## src/rtl/countdown_timer.sv

```systemverilog
// Calendar-style countdown timer: loads Y/M/D h:m:s and counts down one second per tick.
// Optional COUNTDOWN_AUTO_RELOAD_EN reloads the last loaded duration on reaching zero.
module countdown_timer #(
  parameter int unsigned TICKS_PER_SEC = 1
) (
  input  logic       clk,
  input  logic       reset,
  input  logic       load,
  input  logic       start,
  input  logic       stop,
  input  logic [5:0] second_in,
  input  logic [5:0] minute_in,
  input  logic [4:0] hour_in,
  input  logic [4:0] day_in,
  input  logic [3:0] month_in,
  input  logic [6:0] year_in,
  output logic [5:0] second,
  output logic [5:0] minute,
  output logic [4:0] hour,
  output logic [4:0] day,
  output logic [3:0] month,
  output logic [6:0] year,
  output logic       running,
  output logic       done,
  output logic       expired
);

  // state    | meaning
  // ST_IDLE  | loaded or reset, waiting for start
  // ST_RUN   | counting down
  // ST_PAUSE | stopped mid-count, count and prescaler held
  // ST_DONE  | count reached zero
  typedef enum logic [1:0] {ST_IDLE, ST_RUN, ST_PAUSE, ST_DONE} state_t;

  localparam logic [19:0] PS_LAST = 20'(TICKS_PER_SEC - 1);

  state_t      state, state_nxt;
  logic [19:0] prescale, prescale_nxt;
  logic [32:0] cnt, cnt_nxt;
  logic [32:0] ld_cnt, dec_cnt;
  logic        done_nxt;
  logic        cnt_zero, dec_zero;

  logic [5:0] ld_sec, ld_min, dec_sec, dec_min;
  logic [4:0] ld_hr, ld_day, dec_hr, dec_day;
  logic [3:0] ld_mon, dec_mon;
  logic [6:0] ld_yr, dec_yr;
  logic       b_min, b_hr, b_day, b_mon, b_yr;

  // field layout: year | month | day | hour | minute | second
  assign year   = cnt[32:26];
  assign month  = cnt[25:22];
  assign day    = cnt[21:17];
  assign hour   = cnt[16:12];
  assign minute = cnt[11:6];
  assign second = cnt[5:0];

  assign ld_sec = (second_in > 6'd59) ? 6'd59 : second_in;
  assign ld_min = (minute_in > 6'd59) ? 6'd59 : minute_in;
  assign ld_hr  = (hour_in   > 5'd23) ? 5'd23 : hour_in;
  assign ld_day = (day_in    > 5'd29) ? 5'd29 : day_in;
  assign ld_mon = (month_in  > 4'd11) ? 4'd11 : month_in;
  assign ld_yr  = (year_in   > 7'd99) ? 7'd99 : year_in;
  assign ld_cnt = {ld_yr, ld_mon, ld_day, ld_hr, ld_min, ld_sec};

  always_comb begin
    dec_sec = (second == 6'd0) ? 6'd59 : second - 6'd1;
    b_min   = (second == 6'd0);
    dec_min = minute;
    b_hr    = 1'b0;
    if (b_min) begin
      dec_min = (minute == 6'd0) ? 6'd59 : minute - 6'd1;
      b_hr    = (minute == 6'd0);
    end
    dec_hr = hour;
    b_day  = 1'b0;
    if (b_hr) begin
      dec_hr = (hour == 5'd0) ? 5'd23 : hour - 5'd1;
      b_day  = (hour == 5'd0);
    end
    dec_day = day;
    b_mon   = 1'b0;
    if (b_day) begin
      dec_day = (day == 5'd0) ? 5'd29 : day - 5'd1;
      b_mon   = (day == 5'd0);
    end
    dec_mon = month;
    b_yr    = 1'b0;
    if (b_mon) begin
      dec_mon = (month == 4'd0) ? 4'd11 : month - 4'd1;
      b_yr    = (month == 4'd0);
    end
    // year never underflows: an all-zero count leaves RUN before another tick
    dec_yr = b_yr ? year - 7'd1 : year;
  end

  assign dec_cnt  = {dec_yr, dec_mon, dec_day, dec_hr, dec_min, dec_sec};
  assign cnt_zero = (cnt == 33'd0);
  assign dec_zero = (dec_cnt == 33'd0);

`ifdef COUNTDOWN_AUTO_RELOAD_EN
  logic [32:0] shadow;

  always_ff @(posedge clk or negedge reset) begin
    if (!reset) begin
      shadow <= '0;
    end else if (load && state != ST_RUN) begin
      shadow <= ld_cnt;
    end
  end
`endif

  always_comb begin
    state_nxt    = state;
    prescale_nxt = prescale;
    cnt_nxt      = cnt;
    done_nxt     = 1'b0;
    case (state)
      ST_IDLE: begin
        if (load) begin
          cnt_nxt      = ld_cnt;
          prescale_nxt = '0;
        end else if (stop) begin
          state_nxt = ST_IDLE;
        end else if (start) begin
          if (cnt_zero) begin
            state_nxt = ST_DONE;
            done_nxt  = 1'b1;
          end else begin
            state_nxt    = ST_RUN;
            prescale_nxt = '0;
          end
        end
      end
      ST_PAUSE: begin
        if (load) begin
          state_nxt    = ST_IDLE;
          cnt_nxt      = ld_cnt;
          prescale_nxt = '0;
        end else if (stop) begin
          state_nxt = ST_PAUSE;
        end else if (start && !cnt_zero) begin
          state_nxt = ST_RUN;
        end
      end
      ST_DONE: begin
        if (load) begin
          state_nxt    = ST_IDLE;
          cnt_nxt      = ld_cnt;
          prescale_nxt = '0;
        end
      end
      ST_RUN: begin
        if (stop) begin
          state_nxt = ST_PAUSE;
        end else if (prescale == PS_LAST) begin
          prescale_nxt = '0;
          cnt_nxt      = dec_cnt;
          if (dec_zero) begin
            done_nxt  = 1'b1;
            state_nxt = ST_DONE;
`ifdef COUNTDOWN_AUTO_RELOAD_EN
            if (shadow != 33'd0) begin
              cnt_nxt   = shadow;
              state_nxt = ST_RUN;
            end
`endif
          end
        end else begin
          prescale_nxt = prescale + 20'd1;
        end
      end
      default: state_nxt = ST_IDLE;
    endcase
  end

  always_ff @(posedge clk or negedge reset) begin
    if (!reset) begin
      state    <= ST_IDLE;
      prescale <= '0;
      cnt      <= '0;
      done     <= 1'b0;
      running  <= 1'b0;
      expired  <= 1'b0;
    end else begin
      state    <= state_nxt;
      prescale <= prescale_nxt;
      cnt      <= cnt_nxt;
      done     <= done_nxt;
      running  <= (state_nxt == ST_RUN);
      expired  <= (state_nxt == ST_DONE);
    end
  end

endmodule

```

## config.mk

```make
export PLATFORM = asap7
export DESIGN_NAME = countdown_timer
export DESIGN_NICKNAME = d
export VERILOG_FILES = /design/src/rtl/countdown_timer.sv
export SDC_FILE = /design/constraint.sdc
export NUM_CORES = 1
export LEC_CHECK = 0
export ABC_AREA = 1
export BUFFER_PORTS_ARGS = -buffer_cell BUFx2_ASAP7_75t_R
export CAP_MARGIN = 20
export CORE_MARGIN = 1
export CORE_UTILIZATION = 45
export CORNER = WC
export CTS_BUF_LIST = BUFx2_ASAP7_75t_R BUFx4_ASAP7_75t_R BUFx8_ASAP7_75t_R
export DETAILED_ROUTE_END_ITERATION = 16
export PLACE_DENSITY = 0.66
export SYNTH_ARGS = -nofsm -noshare
export SYNTH_HDL_FRONTEND = slang
export SYNTH_SLANG_ARGS = --single-unit
export TNS_END_PERCENT = 10
```

## constraint.sdc

```tcl
# times in ps, capacitances in fF
create_clock -name clk -period 704 [get_ports clk]
set_input_delay 70.4 -clock clk [delete_from_list [all_inputs] [get_ports clk]]
set_output_delay 70.4 -clock clk [all_outputs]
set_load 0.5 [all_outputs]
```

==> results.rst, run 1 <==
.. list-table::
   :header-rows: 1

   * - Metric
     - Value
   * - Areal power density over the cells
     - 3290 nW/um^2
   * - Total routed wire length on the M2 layer
     - 666 microns
   * - Mapped cell area
     - 74.7 sq um
   * - Final weighted congestion in routability-driven placement
     - 0.554
   * - Most frequent cells in the layout
     - INVx1, BUFx2, NOR2x1
   * - Synth top area cells
     - DFFASRHQNx1, NOR2x1, NAND2x1, AO21x1, INVx1
   * - Syn_area_per_cell
     - 0.121 sq um
   * - Tightest Hold Check Type
     - input pin to async pin
   * - Half-perimeter wire length after placement
     - 1260 microns
   * - Clock Skews
     - 6.01 ps
   * - Pleak
     - 789 nW
   * - Number of buffers between clock root and the deepest sink
     - 2
   * - Data required time at the worst endpoint
     - 763 ps
   * - Area share of the largest cell type after synthesis
     - 29.4%
   * - Wire length of the first global-routing pass
     - 2620 microns
   * - Routed via count divided by cell count
     - 6.86
   * - Number of buffers inserted by hold repair at cts
     - 0
   * - Die outline area
     - 222 sq um
   * - Horizontal die dimension
     - 14.9 microns
   * - Result of the run
     - finished clean
   * - Clock tree from TritonCTS
     - built
   * - First-pass iteration count of the detailed router
     - 3
   * - Max-Slew Margin vs Limit
     - 29.6%
   * - Pin count of the biggest net entering global routing
     - 39
   * - Most common cell after layout, fill and taps aside
     - INVx1
   * - CTS clk-pin slew, worst paths
     - 32 ps
   * - Core area
     - 163 sq um
   * - Number of DRC violations after detailed-routing iteration 0
     - 95
   * - Reg2Reg Launch Point
     - cnt[12]
   * - Net count, final
     - 783
   * - Residual antenna-violating net count after detailed routing
     - 0
   * - DR DRC count
     - 0
   * - Post-layout minimum cycle time
     - 664 ps
   * - Register-to-register setup slack
     - 40 ps
   * - Via count of the first global-routing pass
     - 5369
   * - Area growth from synthesis to layout
     - 14.5%
   * - Share of cells above drive strength 1
     - 23.9%
   * - Actual slew at the worst max-slew pin
     - 225 ps
   * - Number of clock sinks
     - 58
   * - M3 routed WL
     - 777 microns
   * - Endpoint of the lowest-slack register-to-register path
     - prescale[15]
   * - Number of top-level design ports
     - 74
   * - Port buffer count
     - 73
   * - Arrival time worst endpoint
     - 723 ps
   * - Clock insertion delay at the later pin of the skew report
     - 91 ps
   * - Critical setup path kind
     - flip-flop to flip-flop
   * - Synth unique cells
     - 38
   * - Gate count after technology mapping
     - 619
   * - Number of warnings reported in the yosys synthesis log
     - 1
   * - CTS buffer count
     - 9
   * - Total vias in the final route
     - 5792
   * - Buffer cell driving the clock tree root
     - BUFx4
   * - Pins over their slew limit
     - 0
   * - Resized Gates After CTS
     - 0
   * - Largest fanout on the critical path
     - 16
   * - Fin area
     - 85.5 sq um
   * - DR WL/cell
     - 1.95 microns
   * - Final period utilization
     - 94.3%
   * - Number of H-tree levels
     - 3
   * - Total number of placement rows
     - 47
   * - Unrepaired setup endpoints after global routing
     - false
   * - Number of cells after detailed placement
     - 828
   * - Setup Viol. Count Final
     - 0
   * - Post-place instance area
     - 83.8 sq um
   * - Portion of the post-synthesis area used by sequential elements
     - 29.4%
   * - Critical Path Start Type
     - flip-flop
   * - Number of non-filler instances in the completed layout
     - 844
   * - Wire length on M4
     - 150 microns
   * - Global route total overflow
     - 0
   * - Reported max-cap violation count
     - 0
   * - Effective utilization at floorplan
     - 45.8%
   * - Peak supply drop
     - 0.000947 V
   * - Sum of negative setup slack
     - 0 ps
   * - Number of buffers inserted by post-CTS setup repair
     - 0
   * - Final WL
     - 1650 microns
   * - Library cell with the largest summed area after synthesis
     - DFFASRHQNx1
   * - Die Span Y
     - 14.9 microns
   * - #FFs+latches synth
     - 58
   * - Type of destination of the critical path
     - flip-flop
   * - Cell count of the worst reg-to-reg path
     - 12
   * - Count of antenna diodes in the layout
     - 0
   * - All-Layer GR Usage
     - 9.06%
   * - Number of endpoints with negative hold slack in the final report
     - 0
   * - Maximum operating frequency
     - 1510 MHz
==> critical path, stage by stage (launching register included) <==
cell and delay [ps]:
DFFASRHQNx1 121, NAND2x1 46, NOR2x1 44, NAND3x1 62
NOR3x2 49, NAND3x2 38, NOR3x2 34, AOI21x1 38
NOR2x1 32, NOR2x2 41, BUFx3 68, NAND2x1 26
AOI22x1 24
==> worst max path at each step <==
stage,from,end,slack (ps),cells after the start
final,cnt[12],prescale[15],40,12
after global routing,cnt[12],prescale[15],8,12
after CTS,cnt[12],prescale[15],41,12
after detailed placement,cnt[12],prescale[15],44,12
after floorplan,cnt[0],prescale[15],87,12
after global placement,cnt[12],prescale[15],57,12
==> synthesized netlist by cell type <==
cell type,instances
INVx1,101
NOR2x1,76
NAND2x1,74
AO21x1,61
DFFASRHQNx1,58
OAI21x1,25
BUFx2,23
OA21x2,23
AOI21x1,21
NAND3x1,20
AND2x2,18
AND3x1,16
XOR2x2,14
NOR3x1,13
OR3x1,13
AO22x1,8
AND4x1,7
AO32x1,5
AOI22x1,5
OAI22x1,4
AO221x1,3
BUFx6f,3
NAND2x2,3
NOR2x2,3
OR4x1,3
XNOR2x2,3
AOI211x1,2
NAND3x2,2
NOR3x2,2
OA211x2,2
BUFx12f,1
BUFx3,1
BUFx4f,1
INVx2,1
INVx4,1
OA22x2,1
OR2x2,1
TIEHIx1,1
==> cell type report <==
class / instances / area (sq um)
clock buffers: 12 / 1.44
clock inverters: 4 / 0.292
fillers: 906 / 77.6
inverters: 103 / 4.59
multi-input cells: 428 / 45.6
flip-flops and latches: 58 / 22.0
well taps: 94 / 2.74
tie cells: 58 / 2.54
repair buffers: 87 / 6.39
==> cell families after synthesis <==
group | after synthesis | share of synthesized area, %
simple gates | 251 | 34.4
buf+inv | 132 | 9.56
other cells | 1 | 0.0585
flops | 58 | 29.4
compound gates | 160 | 23.0
xor+xnor | 17 | 3.65
==> layer usage <==
layer  vias to the layer above  GRT usage [%]  share of wire [%]
M1                        2201              -                  -
M3                         350           17.1                 47
M5                           0           2.90                3.2
M4                          52           1.99                9.1
M2                        3189           22.3                 40
M7                           -              0                  0
M6                           0              0                  0
==> registers in the layout, indices dropped and copies added (netlist names) <==
name / cells
prescale: 20
expired: 1
state: 2
running: 1
cnt: 33
done: 1
==> stage by stage <==
stage / hold slack, ps / worst slack (ps) / utilization, % / total power [mW]
floorplan: 42.2 / 86.9 / - / 0.195
global placement: 97.5 / 56.9 / 51.4 / 0.221
detailed placement: 102 / 44.0 / 51.4 / 0.222
CTS: 3.50 / 41.2 / 52.4 / 0.283
global route: 0.870 / 8.15 / 52.4 / 0.293
finish: 1.77 / 40.2 / 52.4 / 0.282
==> where the power goes <==
part | switching (mW) | total (mW) | internal [mW]
sequential | 0.0166 | 0.0893 | 0.0726
combinational | 0.0755 | 0.132 | 0.0554
clock | 0.0300 | 0.0609 | 0.0308
Power figures use the tool's default switching activity.
==> run 2: changes to the inputs <==
--- a/config.mk
+++ b/config.mk
@@ -9,11 +9,11 @@
 export BUFFER_PORTS_ARGS = -buffer_cell BUFx2_ASAP7_75t_R
 export CAP_MARGIN = 20
 export CORE_MARGIN = 1
-export CORE_UTILIZATION = 45
+export CORE_UTILIZATION = 61
 export CORNER = WC
 export CTS_BUF_LIST = BUFx2_ASAP7_75t_R BUFx4_ASAP7_75t_R BUFx8_ASAP7_75t_R
 export DETAILED_ROUTE_END_ITERATION = 16
-export PLACE_DENSITY = 0.66
+export PLACE_DENSITY = 0.85
 export SYNTH_ARGS = -nofsm -noshare
 export SYNTH_HDL_FRONTEND = slang
 export SYNTH_SLANG_ARGS = --single-unit
==> results.rst, run 2 (synthesis gave the netlist of run 1 again) <==
.. list-table::
   :header-rows: 1

   * - Metric
     - Value
   * - Portion of total power attributed to sequential cells
     - 31.9% (was 31.7%)
   * - Number of buffers inserted by post-CTS setup repair
     - 0 (unchanged)
   * - CTS buffer count
     - 9 (unchanged)
   * - Total power draw
     - 0.281 mW (was 0.282 mW)
   * - Routed via count divided by cell count
     - 7.02 (was 6.86)
   * - DR WL/cell
     - 1.89 microns (was 1.95 microns)
   * - Result of the run
     - finished clean (unchanged)
   * - Setup Viol. Count Final
     - 0 (unchanged)
   * - Critical Path Start Type
     - flip-flop (unchanged)
   * - Final weighted congestion in routability-driven placement
     - 0.562 (was 0.554)
   * - Largest fanout on the critical path
     - 15 (was 16)
   * - Maximum operating frequency
     - 1510 MHz (about the same)
   * - Number of DRC violations after detailed-routing iteration 0
     - 110 (was 95)
   * - Pleak
     - 793 nW (was 789 nW)
   * - First-pass iteration count of the detailed router
     - 4 (was 3)
   * - Areal power density over the cells
     - 3290 nW/um^2 (about the same)
   * - Reported net switching power
     - 0.121 mW (was 0.122 mW)
   * - Number of H-tree levels
     - 3 (unchanged)
   * - Bufs and invs on worst path
     - 1 (unchanged)
   * - Data required time at the worst endpoint
     - 768 ps (was 763 ps)
   * - Unrepaired setup endpoints after global routing
     - false (unchanged)
   * - Final WL
     - 1570 microns (was 1650 microns)
   * - Total routed wire length on the M2 layer
     - 541 microns (was 666 microns)
   * - Number of endpoints with negative hold slack in the final report
     - 0 (unchanged)
   * - Largest registers
     - cnt x33, prescale x20, state x2 (unchanged)
   * - Final period utilization
     - 94.2% (was 94.3%)
   * - DR DRC count
     - 0 (unchanged)
   * - M3 routed WL
     - 754 microns (was 777 microns)
   * - Clock Skews
     - 7.74 ps (was 6.01 ps)
   * - Buffer cell driving the clock tree root
     - BUFx4 (unchanged)
   * - Reg2Reg Launch Point
     - cnt[12] (unchanged)
   * - Via count of the first global-routing pass
     - 5430 (was 5369)
   * - Total vias in the final route
     - 5835 (was 5792)
   * - CTS clk-pin slew, worst paths
     - 31 ps (was 32 ps)
   * - Max stage delay cell, worst path
     - DFFASRHQNx1 (unchanged)
   * - Wire length on M4
     - 219 microns (was 150 microns)
   * - Reg with most FFs
     - cnt (unchanged)
   * - Number of buffers between clock root and the deepest sink
     - 2 (unchanged)
   * - PnR worst setup slack
     - 40.9 ps (was 40.2 ps)
   * - Share of cells above drive strength 1
     - 24.0% (was 23.9%)
   * - All-Layer GR Usage
     - 11.8% (was 9.06%)
   * - Number of clock sinks
     - 58 (unchanged)
   * - Net switching share of the total power
     - 43.2% (was 43.3%)
   * - Post-layout minimum cycle time
     - 663 ps (was 664 ps)
   * - Reported max-cap violation count
     - 0 (unchanged)
   * - Cell type group with the largest total delay on the critical path
     - simple AND/OR/NAND/NOR gates (unchanged)
   * - Horizontal die dimension
     - 13.1 microns (was 14.9 microns)
   * - Critical setup path kind
     - flip-flop to flip-flop (unchanged)
   * - Tightest Hold Check Type
     - input pin to async pin (unchanged)
   * - Arrival time worst endpoint
     - 727 ps (was 723 ps)
   * - Actual slew at the worst max-slew pin
     - 195 ps (was 225 ps)
   * - Number of top-level design ports
     - 74 (unchanged)
   * - Port buffer count
     - 73 (unchanged)
   * - Maximum single-stage delay on the critical path
     - 119 ps (was 121 ps)
   * - Pin count of the biggest net entering global routing
     - 37 (was 39)
   * - Cell count of the worst reg-to-reg path
     - 12 (unchanged)
   * - Die Span Y
     - 13.1 microns (was 14.9 microns)
   * - Wire length of the first global-routing pass
     - 2550 microns (was 2620 microns)
   * - Most frequent cells in the layout
     - INVx1, BUFx2, NOR2x1 (unchanged)
   * - Total number of placement rows
     - 40 (was 47)
   * - Half-perimeter wire length after placement
     - 1200 microns (was 1260 microns)
   * - Combinational power share
     - 46.4% (was 46.7%)
   * - Die outline area
     - 171 sq um (was 222 sq um)
   * - Net count, final
     - 784 (was 783)
   * - Worst-path cell chain
     - NAND2x1 -> NOR2x1 -> NAND3x1 -> NOR3x2 -> NAND3x2 -> NOR3x2 -> AOI21x1 -> NOR2x1 -> NOR2x2 -> BUFx6f -> AND2x2 -> AO21x1 (was NAND2x1 -> NOR2x1 -> NAND3x1 -> NOR3x2 -> NAND3x2 -> NOR3x2 -> AOI21x1 -> NOR2x1 -> NOR2x2 -> BUFx3 -> NAND2x1 -> AOI22x1)
   * - Internal
     - 0.159 mW (about the same)
   * - Register-to-register setup slack
     - 41 ps (was 40 ps)
   * - Effective utilization at floorplan
     - 62.8% (was 45.8%)
   * - Max-Slew Margin vs Limit
     - 39.2% (was 29.6%)
   * - Global route total overflow
     - 0 (unchanged)
   * - Number of flip-flops under the largest register name
     - 33 (unchanged)
   * - Count of antenna diodes in the layout
     - 0 (unchanged)
   * - Clock tree from TritonCTS
     - built (unchanged)
   * - Core area
     - 119 sq um (was 163 sq um)
   * - Type of destination of the critical path
     - flip-flop (unchanged)
   * - Final Core Density
     - 71.7% (was 52.4%)
   * - Area growth from synthesis to layout
     - 14.2% (was 14.5%)
   * - Endpoint of the lowest-slack register-to-register path
     - prescale[16] (was prescale[15])
   * - Sum of negative setup slack
     - 0 ps (unchanged)
   * - Clock insertion delay at the later pin of the skew report
     - 95 ps (was 91 ps)
   * - Clock power share
     - 21.8% (was 21.6%)
   * - Post-Place Setup Slack
     - 48.7 ps (was 44.0 ps)
   * - Peak supply drop
     - 0.00187 V (was 0.000947 V)
   * - Most common cell after layout, fill and taps aside
     - INVx1 (unchanged)
   * - Pins over their slew limit
     - 0 (unchanged)
   * - Residual antenna-violating net count after detailed routing
     - 0 (unchanged)
## run 2: cell types whose count changed in the layout (fill, tap and decap cells not counted), sizes merged
cell / delta
BUF: +1
## run 2: worst max-delay path by stage
stage               startpoint            to  slack [ps]  cells after the start
finish                 cnt[12]  prescale[16]          41                     12
floorplan               cnt[0]  prescale[15]          87                     12
global route           cnt[12]  prescale[16]          15                     12
CTS                    cnt[12]  prescale[16]          45                     12
global placement       cnt[12]  prescale[16]          57                     12
detailed placement     cnt[12]  prescale[16]          49                     12
## run 2: stage by stage
stage | cells | hold WS [ps] | area, sq um
after floorplan | 676 | 42.2 | 77.2
after global placement | 814 | 97.0 | 83.5
after detailed placement | 814 | 97.4 | 83.5
after CTS | 831 | 22.6 | 85.3
after global routing | 831 | 18.0 | 85.3
final | 831 | 23.1 | 85.3
## run 2: power by group through the flow
stage	sequential, mW	combinational (mW)	clock (mW)
floorplan	0.0862	0.109	0
global placement	0.0906	0.128	0
detailed placement	0.0910	0.129	0
CTS	0.0895	0.130	0.0611
global route	0.0905	0.137	0.0645
finish	0.0896	0.130	0.0611
## run 2: timing repair
action | 4_1_cts | 5_1_grt
endpoints found under the hold margin | 2 | 0
hold buffers | 1 | 0
resized for setup | 0 | 0
## run 2: layer usage
metal,share of wire [%],global-route usage (%)
M4,14,3.02
M2,34,28.1
M5,3.4,3.98
M6,0,0
M3,48,22.9
M7,0,0
## run 2: area by class of cell
class / count / area, sq um
Multi-Input combinational cell: 428 / 45.6
Fill cell: 604 / 33.6
Sequential cell: 58 / 22.0
Timing Repair Buffer: 88 / 6.59
Inverter: 103 / 4.59
Tie cell: 58 / 2.54
Tap cell: 80 / 2.33
Clock buffer: 12 / 1.44
Clock inverter: 4 / 0.292
